File: src/rtl/mapa_seletor_seq.sv
// Map selector for the display path: holds the active map index, steps it on
// next/prev/load/auto-preview requests and drives the registered map word.
module mapa_seletor_seq #(
    parameter int WIDTH   = 7,
    parameter int N_MAPAS = 4,
    parameter int SEL_W   = 2,
    parameter int PERIODO = 50_000_000
) (
    input  logic                       clk,
    input  logic                       rst_n,
    input  logic [N_MAPAS*WIDTH-1:0]   mapas,
    input  logic                       prox,
    input  logic                       ant,
    input  logic                       carrega,
    input  logic [SEL_W-1:0]           idx_in,
    input  logic                       modo_auto,
    input  logic                       trava,
    output logic [SEL_W-1:0]           sel_out,
    output logic [WIDTH-1:0]           mapa_out,
    output logic                       troca,
    output logic                       travado
);

    // state   | meaning
    // LIVRE   | manual selection only
    // AUTO    | manual selection plus periodic preview rotation
    // TRAVADO | selection frozen, requests dropped, tick counter held

    localparam int CNT_W = (PERIODO > 2) ? $clog2(PERIODO) : 1;

    typedef enum logic [1:0] {
        LIVRE   = 2'd0,
        AUTO    = 2'd1,
        TRAVADO = 2'd2
    } estado_t;

    estado_t            estado;
    estado_t            estado_nxt;
    logic [CNT_W-1:0]   cnt;
    logic               mudou;
    logic [WIDTH-1:0]   banco [N_MAPAS];

    logic               ativo;
    logic               carga_ok;
    logic               tick;
    logic               manual;
    logic [SEL_W-1:0]   idx_prox;
    logic [SEL_W-1:0]   idx_ant;
    logic [SEL_W-1:0]   idx_nxt;

    for (genvar i = 0; i < N_MAPAS; i++) begin : g_banco
        assign banco[i] = mapas[i*WIDTH +: WIDTH];
    end

    // Requests are dropped both while locked and on the cycle the lock arrives.
    assign ativo    = !trava && (estado != TRAVADO);
    assign carga_ok = {1'b0, idx_in} < (SEL_W+1)'(N_MAPAS);
    assign tick     = (cnt == CNT_W'(PERIODO - 1));
    assign idx_prox = (sel_out == SEL_W'(N_MAPAS - 1)) ? '0 : sel_out + SEL_W'(1);
    assign idx_ant  = (sel_out == '0) ? SEL_W'(N_MAPAS - 1) : sel_out - SEL_W'(1);

    always_comb begin
        idx_nxt = sel_out;
        manual  = 1'b0;
        if (ativo) begin
            if (carrega) begin
                if (carga_ok) begin
                    idx_nxt = idx_in;
                    manual  = 1'b1;
                end
            end else if (prox && !ant) begin
                idx_nxt = idx_prox;
                manual  = 1'b1;
            end else if (ant && !prox) begin
                idx_nxt = idx_ant;
                manual  = 1'b1;
            end else if (!prox && !ant && estado == AUTO && tick) begin
                idx_nxt = idx_prox;
            end
        end
    end

    always_comb begin
        estado_nxt = estado;
        if (trava) begin
            estado_nxt = TRAVADO;
        end else begin
            case (estado)
                TRAVADO: estado_nxt = modo_auto ? AUTO : LIVRE;
                LIVRE:   estado_nxt = modo_auto ? AUTO : LIVRE;
                AUTO:    estado_nxt = modo_auto ? AUTO : LIVRE;
                default: estado_nxt = LIVRE;
            endcase
        end
    end

    always_ff @(posedge clk) begin
        if (!rst_n) begin
            estado   <= LIVRE;
            sel_out  <= '0;
            mapa_out <= '0;
            mudou    <= 1'b0;
            troca    <= 1'b0;
            travado  <= 1'b0;
            cnt      <= '0;
        end else begin
            estado   <= estado_nxt;
            sel_out  <= idx_nxt;
            mudou    <= (idx_nxt != sel_out);
            troca    <= mudou;
            mapa_out <= banco[sel_out];
            travado  <= (estado_nxt == TRAVADO);
            // Counter runs only in AUTO; it keeps its value across a lock.
            if (estado == LIVRE && modo_auto && !trava) begin
                cnt <= '0;
            end else if (estado == AUTO && ativo) begin
                if (manual || tick) begin
                    cnt <= '0;
                end else begin
                    cnt <= cnt + CNT_W'(1);
                end
            end
        end
    end

endmodule

File: config.mk
export PLATFORM = asap7
export DESIGN_NAME = mapa_seletor_seq
export DESIGN_NICKNAME = d
export VERILOG_FILES = /design/src/rtl/mapa_seletor_seq.sv
export SDC_FILE = /design/constraint.sdc
export NUM_CORES = 1
export LEC_CHECK = 0
export BUFFER_PORTS_ARGS = -buffer_cell BUFx2_ASAP7_75t_R
export CAP_MARGIN = 5
export CORE_ASPECT_RATIO = 1.1
export CORE_MARGIN = 2
export CORE_UTILIZATION = 44
export CORNER = BC
export CTS_CLUSTER_SIZE = 25
export DETAILED_ROUTE_END_ITERATION = 6
export PLACE_DENSITY = 0.71
export SYNTH_ARGS = -nofsm -noshare
export SYNTH_HDL_FRONTEND = slang
export SYNTH_SLANG_ARGS = --single-unit
File: constraint.sdc
# times in ps, capacitances in fF
create_clock -name clk -period 610 [get_ports clk]
set_input_delay 30.5 -clock clk [delete_from_list [all_inputs] [get_ports clk]]
set_output_delay 30.5 -clock clk [all_outputs]
set_load 5 [all_outputs]
* Word-level counts from Yosys, hierarchy flattened
Index checks and enable logic that the tools add are counted.
** Operators by class
- Add/subtract/negate cells :: 3
- Magnitude comparators :: 1
- Equal/unequal tests :: 7
- Multiplexer cells :: 18
- Bitwise logic cells :: 2
- Reductions and logical operators :: 17
** Operators by type and width (number)
- 26-bit by 1-bit adder with 26-bit output (second input constant) :: 1
- 26-bit == test (second input constant) :: 1
- 26-bit two-way mux :: 1
- 2-bit two-way mux :: 8
- 7-bit binary-select mux with 2-bit select :: 1
- 7-bit two-way mux :: 2
- 1-bit logical AND :: 9
- 2-bit == test (second input constant) :: 3
- 1-bit two-way mux :: 6
- 2-bit logical NOT :: 2
- 3-bit >= comparator (second input constant) :: 1
- 1-bit logical NOT :: 3
- 2-bit inverter with 3-bit output :: 1
- 3-bit OR reduction :: 1
- 2-bit by 1-bit adder with 2-bit output (second input constant) :: 1
- 2-bit by 1-bit == test with 1-bit output (second input constant) :: 1
- 2-bit inequality test :: 1
- 2-bit inequality test (second input constant) :: 1
- 2-bit OR reduction :: 1
- 2-bit by 1-bit subtractor with 2-bit output (second input constant) :: 1
- 1-bit logical OR :: 1
- 1-bit inverter :: 1
** Storage, ports and cells
- Register bits :: 40
- Output and inout bits :: 11
- Word-level logic and storage cells :: 55

* Longest topological paths before layout
Gate-level depths: netlist (run 1).
- Depth after elaboration :: 10
- Mapped depth :: 9
- Depth with buffers taken out :: 6

* Worst setup path before layout (run 1)
OpenSTA, ideal clock, no wires.
- Kind :: register to register
- From :: register cnt[0]
- To :: register cnt[22]
- Setup time :: 14.9 ps
- Arrival time :: 214.9 ps
- Required time :: 595.1 ps
- Path slack :: 380.2 ps
- Cell stages (with the launch flop) :: 8
- Buffers on the path :: 1
- Period minus slack after synthesis :: 229.8 ps
- Path through :: DFFHQNx1 -> OR4x2 -> OR2x2 -> OR4x1 -> BUFx6f -> OR4x1 -> XOR2x2 -> AND2x4
** Between the ends
- Longest elaborated chain between the ends :: 3
- Elaborated cells on any way between the ends :: 4
** RTL lines
- start, declared :: line 39 : logic [CNT_W-1:0] cnt;
- start signal, assigned :: line 120 : cnt <= cnt + CNT_W'(1);
- parallel branches: the longest is 2 deep, another holds 26-bit by 1-bit adder with 26-bit output
- 26-bit two-way mux * :: line 117 : if (manual || tick) begin
Every way passes the cells marked *.
A chain may end at the register's enable or synchronous reset.

* Worst setup path after layout (run 1)
- From :: register sel_out[0]
- To :: output sel_out[0]
** RTL lines
- start, declared :: line 18 : output logic [SEL_W-1:0] sel_out,
- start signal, assigned :: line 108 : sel_out <= idx_nxt;
No word-level cell between the ends.

==> reports/qor.yml, run 1 <==
sta:
  finClkSkew_ps: 3.75
  setup_violations: 0
  whs_ps: 6.30
  rsz0062_at_grt: "false"
  tightest_slew_ps: 100
  slew_violations: 0
  hold_viol_final: 0
  slew_headroom_pct: 68.7
  period_needed_ps: 246
  setup_tns_ps: 0
  timing.fmax_ghz: 4.06
  fin_crit_sh_pct: 40.4
grt:
  grt_use_total_pct: 4.70
  grt_pass1_vias: 2126
  grt_overflow: 0
  grt_pass1_wl_um: 974
  grt_start_max_net_pins: 27
setup_path:
  worst-path-max-fanout: 20
  critical-path-slowest-cell: "DFFHQNx1"
  reg2reg_depth: 6
  required_ps: 580
  startpoint: "sel_out[0]"
  cp_cell_sequence: "INVx1, BUFx2"
  max_stage_delay_ps: 76
  end_kind: "output pin"
  r2r_end: "cnt[22]"
  rr_startpoint: "cnt[0]"
  startpoint_type: "flip-flop"
  critical_path.top_delay_family: "buffers and inverters"
  critPathBufInv: 2
  path_class: "flip-flop to output pin"
  rrSetupSlack_ps: 366
  arrival_ps: 216
floorplan:
  start_util_pct: 45.6
  rows: 32
  ios: 48
  dieWidth_um: 12.1
  die_area_um2: 155
  dieHeight_um: 12.9
  core_um2: 69.1
synthesis:
  async_flop_share_pct: 0
  ys_top_cells_by_count: "39 x DFFHQNx1, 29 x AND2x2, 25 x INVx1"
  ys_seq_area_share_pct: 36.1
  syn_area_um2: 31.5
  synth_top_cell_by_area: "DFFHQNx1"
  synth-seq-cells: 39
  syn-num-nets: 287
  synth_top_area_share_pct: 36.1
  syn_avg_cell_area_um2: 0.126
  synthCells: 250
  yosysMostFrequentCell: "DFFHQNx1"
  synth_flop_cell: "DFFHQNx1"
  synthTopCellsByArea: "DFFHQNx1 36%, AND2x2 8.1%, XOR2x2 5.6%"
  ys_types: 34
  yosysWarnings: 1
clock_network:
  htree_levels: 2
  cts_sinks: 39
  cts_resized: 0
  cts_tree: "built"
  cts-root-buf: "BUFx2"
  cts_hold_buffers: 1
  path_clk_slew_ps: 27
  postCtsSetupBuffers: 0
  cts_made_buffers: 5
  clk_latency_ps: 40
  cts_buffer_depth: 2
routing:
  dr_wl_m3_um: 283
  via_per_inst: 6.30
  wl_m2_um: 237
  avgRoutedWirePerCell_um: 1.66
  detail-route-antenna-nets: 0
  wl_m4_um: 32
  wl_um: 593
  drc_errors: 0
  vias: 2255
  drtIter0Drc: 70
  dr.pass1.iters: 4
hold_path:
  hold_depth: 2
  worstHoldEndpoint: "travado"
  hold_start: "trava"
  hold_class: "input pin to flip-flop"
status:
  outcome: "complete, no violations"
placement:
  post-dp-hpwl_um: 452
  gp_congestion: 0.522
  port_buffers: 47
finish:
  n_fill_cell: 398
  diodes: 0
  drive_above_1_share_pct: 48.6
  finalNetCount: 330
  syn2layout_area_growth_pct: 17.0
run:
  cap_violations: 0
power_and_ir_drop:
  power_density_nw_per_um2: 5860
  cellLeakagePower_nw: 23.4
  irDropWorstVdd_v: 0.00207
## layout by cell type (no fill, tap or decap), types with 2 or more instances in the layout
| cell type | synthesis | layout |
|---|---|---|
| NAND2x1 | 9 | 9 |
| OA211x2 | 12 | 12 |
| OA21x2 | 7 | 7 |
| AND2x4 | 2 | 2 |
| XOR2x2 | 11 | 11 |
| OR4x1 | 12 | 12 |
| AND4x1 | 3 | 3 |
| AND3x1 | 18 | 18 |
| OR4x2 | 2 | 2 |
| OR3x1 | 11 | 11 |
| AO21x1 | 15 | 15 |
| DFFHQNx1 | 39 | 39 |
| OR2x2 | 13 | 13 |
| BUFx2 | 9 | 53 |
| AND2x2 | 29 | 29 |
| OR3x4 | 2 | 2 |
| INVx1 | 25 | 25 |
| BUFx4f | 0 | 2 |
| OAI21x1 | 9 | 9 |
| AND3x2 | 2 | 2 |
| XNOR2x2 | 3 | 3 |
| NOR2x1 | 3 | 3 |
## metal layers
layer / GRT usage [%] / share of wire [%] / vias to the layer above
M7: 0 / 0 / -
M6: 0 / 0 / 0
M5: 2.53 / 6.7 / 0
M4: 1.24 / 5.4 / 32
M3: 9.35 / 48 / 110
M2: 9.79 / 40 / 1176
M1: - / - / 937
## kinds of logic (layout without fill, tap and decap cells)
group	count (synthesis)	count (layout)	synth area share, %
xor+xnor	14	14	7.13
compound gates	47	47	16.3
flops	39	39	36.1
simple gates	112	112	33.5
buf+inv	38	82	6.94
## sequential cells by signal (all words and copies together) (netlist names)
signal,count
mapa_out,7
travado,1
mudou,1
estado,1
troca,1
cnt,26
sel_out,2
## layout make-up
| class | count | area (um^2) | area share [%] |
|---|---|---|---|
| Multi-Input combinational cell | 173 | 17.9 | 48.7 |
| Inverter | 26 | 1.15 | 3.13 |
| Sequential cell | 39 | 11.4 | 30.9 |
| Timing Repair Buffer | 48 | 3.50 | 9.49 |
| Tap cell | 64 | 1.87 | 5.06 |
| Clock buffer | 8 | 1.04 | 2.81 |
## per-stage QoR
step	cell area [um^2]	util, %	cells	setup WS, ps	total power [mW]
2_1_floorplan	31.5	-	250	380	0.137
3_3_place_gp	35.8	51.8	349	369	0.146
3_5_place_dp	35.8	51.8	349	365	0.146
4_1_cts	36.9	53.4	358	362	0.217
5_1_grt	36.9	53.4	358	353	0.222
6_report	36.9	53.4	358	364	0.216
## worst max-delay path by stage
stage	slack, ps	cells past startpoint	to
floorplan	380	7	cnt[22]
global placement	369	6	cnt[22]
detailed placement	365	6	cnt[22]
CTS	362	2	sel_out[0]
global route	353	2	sel_out[0]
finish	364	2	sel_out[0]
## power by group
part	internal (mW)	switching, mW
clock	0.0407	0.0332
combinational	0.0211	0.0183
sequential	0.0997	0.00308
total	0.161	0.0547
Note: power is estimated with default switching activity, not from simulation.
==> run 2: changes to the inputs <==
--- a/config.mk
+++ b/config.mk
@@ -13,7 +13,7 @@
 export CORNER = BC
 export CTS_CLUSTER_SIZE = 25
 export DETAILED_ROUTE_END_ITERATION = 6
-export PLACE_DENSITY = 0.71
+export PLACE_DENSITY = 0.74
 export SYNTH_ARGS = -nofsm -noshare
 export SYNTH_HDL_FRONTEND = slang
 export SYNTH_SLANG_ARGS = --single-unit
==> constraint.sdc (replaced) <==
# times in ps, capacitances in fF
create_clock -name clk -period 210 [get_ports clk]
set_input_delay 10.5 -clock clk [delete_from_list [all_inputs] [get_ports clk]]
set_output_delay 10.5 -clock clk [all_outputs]
set_load 5 [all_outputs]
==> run 2 against run 1 <==
  * Clock skew fell by 0.95 ps
  * Combinational power grew to 3.2 times the previous value
  * Sequential share of layout area shrank 2.6 points
  * Setup slack worse by 360 ps
  * Clock power increased by 68%
  * Sequential cell count did not move
  * Non-clock buffer count grew 44
  * Largest power group unchanged
==> reports/qor.yml, run 2 (synthesized netlist as in run 1, its figures left out) <==
status:
  outcome: "complete, no violations"
routing:
  wl_m2_um: 247
  dr.pass1.iters: 2
  drtIter0Drc: 35
  vias: 2391
  wl_um: 617
  wl_m4_um: 34
  via_per_inst: 5.98
  avgRoutedWirePerCell_um: 1.54
  dr_wl_m3_um: 292
  drc_errors: 0
  detail-route-antenna-nets: 0
setup_path:
  arrival_ps: 240
  path_class: "flip-flop to flip-flop"
  worst-path-max-fanout: 6
  end_kind: "flip-flop"
  startpoint_type: "flip-flop"
  required_ps: 241
clock_network:
  path_clk_slew_ps: 24
  cts-root-buf: "BUFx2"
  cts_buffer_depth: 2
  cts_made_buffers: 5
  cts_sinks: 39
  cts_tree: "built"
  htree_levels: 2
  clk_latency_ps: 38
floorplan:
  dieWidth_um: 12.1
  ios: 48
  dieHeight_um: 12.9
  rows: 32
  core_um2: 69.1
  start_util_pct: 45.6
  die_area_um2: 155
placement:
  post-dp-hpwl_um: 503
  gp_congestion: 0.521
  port_buffers: 47
  place_ws_ps: -3.33
sta:
  rsz0062_at_grt: "true"
  tightest_slew_ps: 43.8
  slew_violations: 0
  hold_viol_final: 0
  slew_headroom_pct: 86.3
  setup_violations: 0
  layout_setup_ws_ps: 1.05
  whs_ps: 2.59
  fin_crit_sh_pct: 99.5
  timing.fmax_ghz: 4.79
  period_needed_ps: 209
  finClkSkew_ps: 2.80
hold_path:
  hold_class: "input pin to flip-flop"
power_and_ir_drop:
  internal_power_mw: 0.395
  irDropWorstVdd_v: 0.00423
  power_density_nw_per_um2: 13500
  combPwrFrac_pct: 23.5
  cellLeakagePower_nw: 28.7
  netSwitchingPower_mw: 0.149
  p_sw_share_pct: 27.4
  power_frac_seq_pct: 53.8
  power_mw: 0.544
  clkPwrFrac_pct: 22.7
grt:
  grt_pass1_vias: 2338
  grt_start_max_net_pins: 17
  grt_use_total_pct: 4.91
  grt_pass1_wl_mm: 1.01
  grt_overflow: 0
finish:
  diodes: 0
  largestRegisters: "cnt (26), mapa_out (7), sel_out (2)"
  layout_common_cells: "60 x BUFx2, 39 x DFFHQNx1, 37 x BUFx3, 29 x AND2x2, 25 x INVx1"
  syn2layout_area_growth_pct: 27.9
  regMostFlops: "cnt"
  final_common_cell: "BUFx2"
  finalNetCount: 374
  finish.utilization_pct: 58.3
  largest_reg_flops: 26
  drive_above_1_share_pct: 55.7
run:
  cap_violations: 0
[run 2: worst paths after layout]
| check | to | slack [ps] | cells past startpoint | startpoint |
|---|---|---|---|---|
| hold reg to reg | troca | 42 | 2 | mudou |
| setup / recovery | cnt[22] | 1 | 6 | cnt[2] |
| setup reg to reg | cnt[22] | 1 | 6 | cnt[2] |
| hold / removal | mapa_out[0] | 3 | 3 | mapas[7] |
[run 2: power groups by stage]
stage          clock (mW)  combinational [mW]  sequential [mW]
6_report            0.124               0.128            0.293
5_1_grt             0.133               0.134            0.293
2_1_floorplan           0              0.0913            0.305
3_5_place_dp            0               0.126            0.304
3_3_place_gp            0               0.125            0.304
4_1_cts             0.126               0.129            0.293
[run 2: metrics by stage]
stage	setup TNS, ps	cell area (um^2)	std cells
2_1_floorplan	-101	31.5	250
3_3_place_gp	-2.65	39.0	386
3_5_place_dp	-7.13	39.0	386
4_1_cts	0	40.0	399
5_1_grt	-5.95	40.3	400
6_report	0	40.3	400
[run 2: layout make-up]
cell class / count / area (um^2)
inverter: 26 / 1.15
tap: 64 / 1.87
multi-input combinational: 173 / 18.1
sequential: 39 / 11.4
fill: 356 / 28.8
clock buffer: 6 / 0.437
timing repair buffer: 92 / 7.32
[run 2: worst max-delay path: stages (launching register included)]
cell      delay [ps]
DFFHQNx1          41
OR4x2             33
OR2x2             21
OR4x2             36
OR4x1             32
XOR2x2            26
AND2x4            13
[run 2: what timing repair did]
action / 4_1_cts / 5_1_grt
endpoints found under the setup margin: 2 / 6
pin swaps: 1 / 4
setup buffers: 0 / 1
endpoints found under the hold margin: 4 / 0
hold buffers: 7 / 0
gates resized for setup: 0 / 2
[run 2: layer usage]
layer  GRT usage (%)  part of all wire, %  vias up
M6                 0                    0        0
M4              1.44                  5.5       30
M2              10.3                   40     1241
M1                 -                    -     1023
M7                 0                    0        -
M5              2.69                  7.0        0
M3              9.57                   47       97
==> run 3: changes to the inputs <==
--- a/config.mk
+++ b/config.mk
@@ -6,14 +6,15 @@
 export NUM_CORES = 1
 export LEC_CHECK = 0
 export BUFFER_PORTS_ARGS = -buffer_cell BUFx2_ASAP7_75t_R
-export CAP_MARGIN = 5
+export CAP_MARGIN = 40
 export CORE_ASPECT_RATIO = 1.1
 export CORE_MARGIN = 2
-export CORE_UTILIZATION = 44
+export CORE_UTILIZATION = 50
 export CORNER = BC
 export CTS_CLUSTER_SIZE = 25
 export DETAILED_ROUTE_END_ITERATION = 6
-export PLACE_DENSITY = 0.74
+export PLACE_DENSITY = 0.81
+export SKIP_CTS_REPAIR_TIMING = 1
 export SYNTH_ARGS = -nofsm -noshare
 export SYNTH_HDL_FRONTEND = slang
 export SYNTH_SLANG_ARGS = --single-unit
==> run 3 against run 2 <==
  * The flow now finishes with violations (setup timing)
  * Worst hold slack worse by 1.3 ps
  * Final cell count is 2.8% higher
  * Clock-buffer cell count is 1 higher
  * Die area is 8.2% lower
  * Critical path depth stayed put
  * Clock power is 42% higher
  * Maximum frequency is 1.8% lower
  * Non-clock buffer count is 13 higher
  * First-iteration DRC count is 5.7% higher
  * Largest cell class unchanged
  * Highest routed layer unchanged
==> reports/qor.yml, run 3 (synthesized netlist as in run 1, its figures left out) <==
setup_path:
  end_kind: "flip-flop"
  critical-path-slowest-cell: "DFFHQNx1"
  arrival_ps: 245
  max_stage_delay_ps: 42
  startpoint_type: "flip-flop"
  path_class: "flip-flop to flip-flop"
  worst-path-max-fanout: 6
  cp_cell_sequence: "OR4x2, OR2x2, OR4x2, OR4x1, XOR2x2, AND2x4"
  crit_top_cell: "OR4x2"
  rrSetupSlack_ps: -3
  required_ps: 242
finish:
  regMostFlops: "cnt"
  final_common_cell: "BUFx2"
  fin_area_um2: 41.7
  finalNetCount: 387
  drive_above_1_share_pct: 57.5
  largestRegisters: "cnt (26), mapa_out (7), sel_out (2)"
  diodes: 0
  syn2layout_area_growth_pct: 32.4
  largest_reg_flops: 26
  layout_common_cells: "64 x BUFx2, 43 x BUFx3, 39 x DFFHQNx1, 29 x AND2x2, 25 x INVx1"
  n_fill_cell: 308
placement:
  post-dp-hpwl_um: 510
  gp_congestion: 0.547
  dpl_cell_area_um2: 39.0
  port_buffers: 47
  place_ws_ps: -7.80
routing:
  dr_wl_m3_um: 319
  wl_m2_um: 244
  detail-route-antenna-nets: 0
  wl_um: 661
  drc_errors: 0
  vias: 2493
  wl_m4_um: 40
  dr.pass1.iters: 3
  avgRoutedWirePerCell_um: 1.61
  drtIter0Drc: 37
  via_per_inst: 6.07
floorplan:
  core_um2: 60.8
  rows: 30
  die_area_um2: 143
  dieHeight_um: 12.3
  dieWidth_um: 11.6
  ios: 48
  start_util_pct: 51.8
power_and_ir_drop:
  cellLeakagePower_nw: 30.7
  power_density_nw_per_um2: 14400
  irDropWorstVdd_v: 0.00417
clock_network:
  cts-root-buf: "BUFx2"
  htree_levels: 2
  cts_sinks: 39
  path_clk_slew_ps: 28
  cts_made_buffers: 5
  cts_tree: "built"
  cts_buffer_depth: 2
  clk_latency_ps: 40
sta:
  period_needed_ps: 213
  layout_setup_ws_ps: -2.86
  fin_crit_sh_pct: 101
  slew_headroom_pct: 89.8
  timing.fmax_ghz: 4.70
  whs_ps: 1.31
  finClkSkew_ps: 4.36
  hold_viol_final: 0
  setup_violations: 3
  rsz0062_at_grt: "true"
  tightest_slew_ps: 32.6
  slew_violations: 0
status:
  violations: "setup timing"
  outcome: "finished with violations"
grt:
  grt_pass1_wl_mm: 1.04
  grt_pass1_vias: 2337
  grt_use_total_pct: 5.46
  grt_start_max_net_pins: 18
  grt_overflow: 0
run:
  cap_violations: 0
hold_path:
  hold_class: "input pin to flip-flop"
[run 3: cell types whose count changed in the layout (fill, tap and decap cells not counted), sizes merged]
cell  delta
INV      +1
BUF     +14
[run 3: final timing paths]
path         depth (start not counted)       from     endpoint
max reg2reg                          6     cnt[0]      cnt[22]
min reg2reg                          2      mudou        troca
max                                  6     cnt[0]      cnt[22]
min                                  3  mapas[13]  mapa_out[6]
[run 3: metal layers]
metal | global-route usage [%] | vias up | share of wire, %
M3 | 11.2 | 127 | 48
M7 | 0 | - | 0
M5 | 3.03 | 0 | 8.3
M6 | 0 | 0 | 0
M1 | - | 1051 | -
M2 | 11.0 | 1279 | 37
M4 | 1.39 | 36 | 6.1
[run 3: where the power goes]
part / total [mW] / switching [mW] / internal, mW
sequential: 0.293 / 0.00343 / 0.290
combinational: 0.132 / 0.0621 / 0.0700
clock: 0.176 / 0.0976 / 0.0785
total: 0.601 / 0.163 / 0.438
[run 3: stage by stage]
stage	std cells	power, mW	TNS [ps]	utilization [%]
3_3_place_gp	383	0.430	-9.20	64.2
4_1_cts	391	0.598	-24.6	65.5
6_report	411	0.601	-4.62	68.6
2_1_floorplan	250	0.397	-101	-
3_5_place_dp	383	0.431	-20.9	64.2
5_1_grt	411	0.617	-24.4	68.6
[run 3: worst max-delay path, delay by kind of cell (launching register included)]
| kind | cells | cell delay [ps] |
|---|---|---|
| AND/OR/NAND/NOR | 5 | 136 |
| XOR/XNOR | 1 | 26 |
| flip-flops | 1 | 42 |
[run 3: cell type report]
class / count / area [um^2] / area share, %
Clock buffer: 7 / 0.714 / 1.71
Multi-Input combinational cell: 173 / 18.1 / 43.5
Timing Repair Buffer: 105 / 8.50 / 20.4
Sequential cell: 39 / 11.4 / 27.3
Inverter: 26 / 1.15 / 2.76
Clock inverter: 1 / 0.0729 / 0.175
Tap cell: 60 / 1.75 / 4.20
